**src/rtl/apb_otp_multikey_if.sv**
```systemverilog
// APB slave bus bundle for the multi-slot one-time-pad engine.
// The master modport drives the request side, the slave modport returns
// read data and the completion/error handshake.
interface apb_otp_multikey_if #(
  parameter int WIDTH = 128
);
  logic [31:0]      paddr;
  logic             psel;
  logic             penable;
  logic             pwrite;
  logic [2:0]       pprot;
  logic [WIDTH-1:0] pwdata;
  logic [WIDTH-1:0] prdata;
  logic             pready;
  logic             pslverr;

  modport master (
    output paddr, psel, penable, pwrite, pprot, pwdata,
    input  prdata, pready, pslverr
  );

  modport slave (
    input  paddr, psel, penable, pwrite, pprot, pwdata,
    output prdata, pready, pslverr
  );
endinterface

```
**src/rtl/apb_otp_multikey.sv**
```systemverilog
// Multi-slot one-time-pad engine on an APB slave port.
// A DATA write is XORed with the selected privileged key after LATENCY
// cycles; the result can be read exactly once and that read zeroizes the
// key slot that produced it.
// Optional feature: define APB_OTP_KEY_LOCK_EN to make every key slot
// write-once per reset (locked bits are cleared only by preset_n).
module apb_otp_multikey #(
  parameter int WIDTH   = 128,
  parameter int NKEYS   = 4,
  parameter int LATENCY = 2
) (
  input  logic               pclk,
  input  logic               preset_n,
  apb_otp_multikey_if.slave  bus
);

  localparam int IW = (NKEYS > 1) ? $clog2(NKEYS) : 1;
  localparam int CW = (LATENCY > 1) ? $clog2(LATENCY) : 1;

  typedef enum logic [1:0] {IDLE, BUSY, DONE} state_t;

  state_t           state;
  logic [WIDTH-1:0] key [NKEYS];
  logic [NKEYS-1:0] valid;
  logic [NKEYS-1:0] locked;
  logic [WIDTH-1:0] data;
  logic [WIDTH-1:0] result;
  logic [2:0]       sel;
  logic [IW-1:0]    act;
  logic [CW-1:0]    cnt;

  logic             access;
  logic             is_ctrl, is_data, is_result, is_status, is_key;
  logic [IW-1:0]    kidx;
  logic             sel_ok;

  logic             do_ctrl, do_data, do_key, do_consume;
  logic             rsp_ready, rsp_err;
  logic [WIDTH-1:0] rsp_data;
  logic [WIDTH-1:0] status;

  assign access    = bus.psel & bus.penable;
  assign is_ctrl   = (bus.paddr == 32'h0000_0000);
  assign is_data   = (bus.paddr == 32'h0000_0001);
  assign is_result = (bus.paddr == 32'h0000_0002);
  assign is_status = (bus.paddr == 32'h0000_0003);
  assign is_key    = (bus.paddr >= 32'h0000_0010) && (bus.paddr < 32'(16 + NKEYS));
  assign kidx      = bus.paddr[IW-1:0];
  assign sel_ok    = ({29'b0, bus.pwdata[2:0]} < 32'(NKEYS));

`ifndef APB_OTP_KEY_LOCK_EN
  assign locked = '0;
`endif

  // Build the STATUS word from the live slot and FSM state.
  always_comb begin
    status            = '0;
    status[NKEYS-1:0] = valid;
    status[8 +: NKEYS] = locked;
    status[16]        = (state == BUSY);
    status[17]        = (state == DONE);
    status[26:24]     = sel;
  end

  // Decode the access phase into a combinational APB response and the
  // set of state updates that happen at the closing pclk edge.
  always_comb begin
    rsp_ready  = 1'b0;
    rsp_err    = 1'b0;
    rsp_data   = '0;
    do_ctrl    = 1'b0;
    do_data    = 1'b0;
    do_key     = 1'b0;
    do_consume = 1'b0;
    if (access) begin
      rsp_ready = 1'b1;
      if (is_ctrl) begin
        if (bus.pwrite && bus.pprot[0] && sel_ok) do_ctrl = 1'b1;
        else                                      rsp_err = 1'b1;
      end else if (is_data) begin
        if (bus.pwrite && (state != BUSY) && valid[sel[IW-1:0]]) do_data = 1'b1;
        else                                                     rsp_err = 1'b1;
      end else if (is_key) begin
        if (bus.pwrite && bus.pprot[0] && !locked[kidx] &&
            !((state != IDLE) && (act == kidx)))
          do_key = 1'b1;
        else
          rsp_err = 1'b1;
      end else if (is_result) begin
        if (bus.pwrite || (bus.pprot[2:1] != 2'b00) || (state == IDLE)) begin
          rsp_err = 1'b1;
        end else if (state == BUSY) begin
          rsp_ready = 1'b0;
        end else begin
          rsp_data   = result;
          do_consume = 1'b1;
        end
      end else if (is_status) begin
        if (bus.pwrite) rsp_err  = 1'b1;
        else            rsp_data = status;
      end else begin
        rsp_err = 1'b1;
      end
    end
  end

  assign bus.prdata  = rsp_data;
  assign bus.pready  = rsp_ready;
  assign bus.pslverr = rsp_err;

  // FSM, key storage and datapath; later assignments take priority so a
  // clear-all overrides any in-flight operation.
  always_ff @(posedge pclk or negedge preset_n) begin
    if (!preset_n) begin
      state  <= IDLE;
      for (int i = 0; i < NKEYS; i++) key[i] <= '0;
      valid  <= '0;
      data   <= '0;
      result <= '0;
      sel    <= '0;
      act    <= '0;
      cnt    <= '0;
`ifdef APB_OTP_KEY_LOCK_EN
      locked <= '0;
`endif
    end else begin
      if (state == BUSY) begin
        if (cnt == '0) begin
          result <= data ^ key[act];
          state  <= DONE;
        end else begin
          cnt <= cnt - CW'(1);
        end
      end
      if (do_consume) begin
        result     <= '0;
        data       <= '0;
        key[act]   <= '0;
        valid[act] <= 1'b0;
        state      <= IDLE;
      end
      if (do_data) begin
        data   <= bus.pwdata;
        act    <= sel[IW-1:0];
        cnt    <= CW'(LATENCY - 1);
        result <= '0;
        state  <= BUSY;
      end
      if (do_key) begin
        key[kidx]   <= bus.pwdata;
        valid[kidx] <= 1'b1;
`ifdef APB_OTP_KEY_LOCK_EN
        locked[kidx] <= 1'b1;
`endif
      end
      if (do_ctrl) begin
        sel <= bus.pwdata[2:0];
        if (bus.pwdata[8]) begin
          for (int i = 0; i < NKEYS; i++) key[i] <= '0;
          valid  <= '0;
          data   <= '0;
          result <= '0;
          state  <= IDLE;
        end
      end
    end
  end

endmodule

```
**src/flat_wrapper.sv**
```systemverilog
// flat-port wrapper written by rule: the top's interface ports become plain ports
module apb_otp_multikey_flat 
#(
  parameter int WIDTH   = 128,
  parameter int NKEYS   = 4,
  parameter int LATENCY = 2
)
  (pclk, preset_n, bus_paddr, bus_psel, bus_penable, bus_pwrite, bus_pprot, bus_pwdata, bus_prdata, bus_pready, bus_pslverr);
  apb_otp_multikey_if #(.WIDTH(WIDTH)) bus_i ();
  input  logic pclk;
  input  logic preset_n;
  input wire logic [$bits(bus_i.paddr)-1:0] bus_paddr;
  input wire logic [$bits(bus_i.psel)-1:0] bus_psel;
  input wire logic [$bits(bus_i.penable)-1:0] bus_penable;
  input wire logic [$bits(bus_i.pwrite)-1:0] bus_pwrite;
  input wire logic [$bits(bus_i.pprot)-1:0] bus_pprot;
  input wire logic [$bits(bus_i.pwdata)-1:0] bus_pwdata;
  output wire logic [$bits(bus_i.prdata)-1:0] bus_prdata;
  output wire logic [$bits(bus_i.pready)-1:0] bus_pready;
  output wire logic [$bits(bus_i.pslverr)-1:0] bus_pslverr;
  assign bus_i.paddr = bus_paddr;
  assign bus_i.psel = bus_psel;
  assign bus_i.penable = bus_penable;
  assign bus_i.pwrite = bus_pwrite;
  assign bus_i.pprot = bus_pprot;
  assign bus_i.pwdata = bus_pwdata;
  assign bus_prdata = bus_i.prdata;
  assign bus_pready = bus_i.pready;
  assign bus_pslverr = bus_i.pslverr;
  apb_otp_multikey #(.WIDTH(WIDTH), .NKEYS(NKEYS), .LATENCY(LATENCY)) u_core (.pclk(pclk), .preset_n(preset_n), .bus(bus_i));
endmodule
```
**config.mk**
```make
export PLATFORM = asap7
export DESIGN_NAME = apb_otp_multikey_flat
export DESIGN_NICKNAME = d
export VERILOG_FILES = /design/src/rtl/apb_otp_multikey_if.sv /design/src/rtl/apb_otp_multikey.sv /design/src/flat_wrapper.sv
export SDC_FILE = /design/constraint.sdc
export NUM_CORES = 2
export LEC_CHECK = 0
export ABC_AREA = 1
export BUFFER_PORTS_ARGS = -buffer_cell BUFx2_ASAP7_75t_R
export CAP_MARGIN = 5
export CORE_ASPECT_RATIO = 2
export CORE_MARGIN = 0.5
export CORE_UTILIZATION = 55
export CORNER = BC
export DETAILED_ROUTE_END_ITERATION = 6
export PLACE_DENSITY = 0.83
export SLEW_MARGIN = 10
export SYNTH_ARGS = -nofsm -noshare
export SYNTH_HDL_FRONTEND = slang
export SYNTH_SLANG_ARGS = --single-unit
```
**constraint.sdc**
```tcl
# times in ps, capacitances in fF
create_clock -name pclk -period 273 [get_ports pclk]
set_clock_uncertainty 20 [all_clocks]
set_input_delay 13.65 -clock pclk [delete_from_list [all_inputs] [get_ports pclk]]
set_output_delay 13.65 -clock pclk [all_outputs]
set_load 2 [all_outputs]
```
==> reports/metrics.csv <==
stage;metric;value;unit
logic_synthesis;netlist_area;777.3;um^2
power_and_ir_drop;pwr-share-comb;0.094;
final_layout;nets;7874;
die;initial_utilization;0.5540;
final_layout;finalCoreUtilization;0.6878;
final_layout;antenna_cells;0;
route;first_iter_violations;1292;
worst_setup_path;critical_path_class;reg -> out;
run_status;status;complete, but fails checks;
final_layout;drive_gt1_frac;0.2602;
sta;rsz0062_at_grt;true;
sta;fin_ws;-64.16;ps
route;vias_per_cell;7.319;
sta;finalCriticalPeriod;337.2;ps
sta;finalCritPeriodShare;1.235;
route;vias;60190;
job;maxCapViolCount;0;
clock_tree;clock-sinks;780;
power_and_ir_drop;intPower;5.916;mW
clock_tree;clkTransAtPathRegs;22;ps
die;io_pins;298;
sta;max-slew-margin-rel;0.2479;
route;drc;0;
sta;finalSetupViolations;618;
final_layout;final_common_cell;NOR2x1;
power_and_ir_drop;ir_drop;0.009075;V
place;pre_cts_ws;-7.806;ps
power_and_ir_drop;clockPowerShare;0.446;
final_layout;areaGrowthSynthToFinish;24.17;%
sta;max_freq;2.966;GHz
logic_synthesis;yosysSeqAreaShare;0.3804;
place;port_buffers;297;
worst_hold_path;min_path_type;in -> reg;
worst_setup_path;cp-start-kind;register;
sta;fin_tns_setup;-10043;ps
sta;hold_violations;0;
logic_synthesis;ys_ff_latch;780;
global_routing;grt.overflow.total;0;
place;dp_cells;7221;
power_and_ir_drop;power_switching;2.036;mW
clock_tree;cts-root-buf;BUFx16f;
power_and_ir_drop;switching_share;0.2560;
run_status;violations;negative setup slack;
global_routing;grt_util_all_layers;0.1633;
power_and_ir_drop;p_seq_frac;0.460;
sta;worst_pin_slew;240.7;ps
global_routing;grt_max_degree;72;
place;gp_congestion;0.5991;
clock_tree;cts_buffers;37;
logic_synthesis;yosys_warnings;1;
route;wl_per_cell;2.564;um
die;dieArea;1494;um^2
logic_synthesis;yosysTopAreaCellShare;0.3804;
clock_tree;cts_max_level;2;
die;die_h;54.16;um
logic_synthesis;synth.avg_cell_area;0.1346;um^2
worst_setup_path;crit_required;239;ps
logic_synthesis;synthCells;5776;
sta;slew_violations;0;
route;final_antenna_net_count;0;
worst_setup_path;arrival;304;ps
route;drt_wl_total;21.08;mm
final_layout;layout_common_cells;NOR2x1, BUFx2, DFFASRHQNx1, TIEHIx1, INVx1;
die;placementRows;196;
worst_setup_path;crit_fanout;18;
power_and_ir_drop;leakage;674.3;nW
logic_synthesis;yosysTopAreaCell;DFFASRHQNx1;
die;fp.dieW;27.58;um
final_layout;layout.cells.non_filler;8223;
global_routing;grt_pass1_vias;55730;
clock_tree;cts_tree;done;
place;place_hpwl;14.04;mm
route;drt_pass1_iterations;4;
worst_setup_path;endpoint_kind;output port;
power_and_ir_drop;cellPowerDensity;8240;nW/um^2
clock_tree;clock_path_buffers;3;
global_routing;grt_pass1_wl;31.17;mm
logic_synthesis;yosys-top-cells-area;DFFASRHQNx1, NOR2x1, AOI21x1;
die;core;1403;um^2
logic_synthesis;synth_cell_types;29;
clock_tree;clock_latency;72;ps
[timing repair]
item	in CTS	in global routing
setup buffers	24	37
pin swaps	18	26
hold buffers	850	0
cloned	8	20
setup endpoints to repair	321	722
hold endpoints to repair	1151	0
[final cells by class]
class,count,area (um^2)
sequential,780,295.7
clock inverter,13,1.545
fill,6198,438.0
multi-input combinational,3702,408.8
inverter,674,29.71
tap,491,14.32
clock buffer,52,17.95
tie,780,34.12
timing repair buffer,1731,163.0
[cell families (layout without fill, tap and decap cells)]
group / count (synthesis) / after routing / synth area share
buffers and inverters: 1294 / 2470 / 0.09925
other: 1 / 780 / 0.00005627
AND/OR/NAND/NOR: 1964 / 1965 / 0.2576
flip-flops: 780 / 780 / 0.3804
AO/OA/AOI/OAI: 1607 / 1607 / 0.2358
XOR/XNOR: 130 / 130 / 0.02682
[registers in the layout (all words and copies together) (netlist names)]
signal,cells
u_core.valid,4
u_core.sel,3
u_core.cnt,1
u_core.result,128
u_core.key,512
u_core.state,2
u_core.act,2
u_core.data,128
[through the flow]
stage	hold slack, ps	power (mW)	cell area (um^2)
2_1_floorplan	-23.25	4.047	811.3
3_3_place_gp	2.915	4.217	861.1
3_5_place_dp	3.914	4.218	861.1
4_1_cts	0.1632	7.919	951.9
5_1_grt	5.783	8.068	965.1
6_report	7.240	7.953	965.1
[power groups by stage]
| stage | Combinational [mW] | Sequential [mW] | Clock (mW) |
|---|---|---|---|
| detailed placement | 0.458 | 3.76 | 0 |
| finish | 0.747 | 3.66 | 3.55 |
| global placement | 0.456 | 3.76 | 0 |
| global route | 0.775 | 3.65 | 3.64 |
| CTS | 0.724 | 3.66 | 3.53 |
| floorplan | 0.287 | 3.76 | 0 |
[per-layer routing]
metal | share of wire | wire length (um) | GRT usage | up-vias
M1 | - | - | - | 21420
M2 | 0.27 | 5687 | 0.3275 | 33580
M3 | 0.58 | 12140 | 0.3918 | 4652
M4 | 0.11 | 2278 | 0.01928 | 539
M5 | 0.046 | 968 | 0.04788 | 2
M6 | 0.00019 | 4 | 0 | 0
M7 | 0 | 0 | 0 | -
[path summary, 6_finish.rpt]
check | endpoint | slack [ps] | from | cells after the start
max | bus_prdata[119] | -64 | u_core.state[1] | 9
min | u_core.data[93] | 7 | bus_pwdata[93] | 8
max reg2reg | u_core.result[98] | -20 | u_core.act[1] | 9
min reg2reg | u_core.key[25] | 28 | u_core.key[25] | 2
max in group asynchronous | u_core.data[118] | 89 | preset_n | 8
min in group asynchronous | u_core.data[33] | 12 | preset_n | 6
[Yosys cell counts]
| library cell | count |
|---|---|
| NAND3x1 | 238 |
| XNOR2x2 | 48 |
| OA21x2 | 2 |
| BUFx4f | 17 |
| NOR3x2 | 1 |
| INVx2 | 2 |
| AOI22x1 | 81 |
| DFFASRHQNx1 | 780 |
| AO22x1 | 94 |
| XOR2x2 | 82 |
| NOR2x2 | 7 |
| AND2x2 | 9 |
| AOI21x1 | 650 |
| NAND3x2 | 1 |
| BUFx3 | 91 |
| NAND2x2 | 2 |
| TIEHIx1 | 1 |
| NAND2x1 | 328 |
| OR2x2 | 3 |
| AND4x1 | 5 |
| BUFx2 | 507 |
| NOR2x1 | 1107 |
| OAI21x1 | 511 |
| NOR3x1 | 138 |
| INVx1 | 672 |
| BUFx6f | 5 |
| OR4x1 | 1 |
| AND3x1 | 124 |
| AO21x1 | 269 |
[worst max-delay path, stage by stage, from the launching register on]
cell	delay (ps)
DFFASRHQNx1	45
NAND2x1	17
AND4x1	26
AND3x1	24
NAND2x1	14
NOR2x2	13
BUFx6f	17
BUFx12f	18
AND3x1	23
BUFx3	15
(Power assumes the default switching activity.)
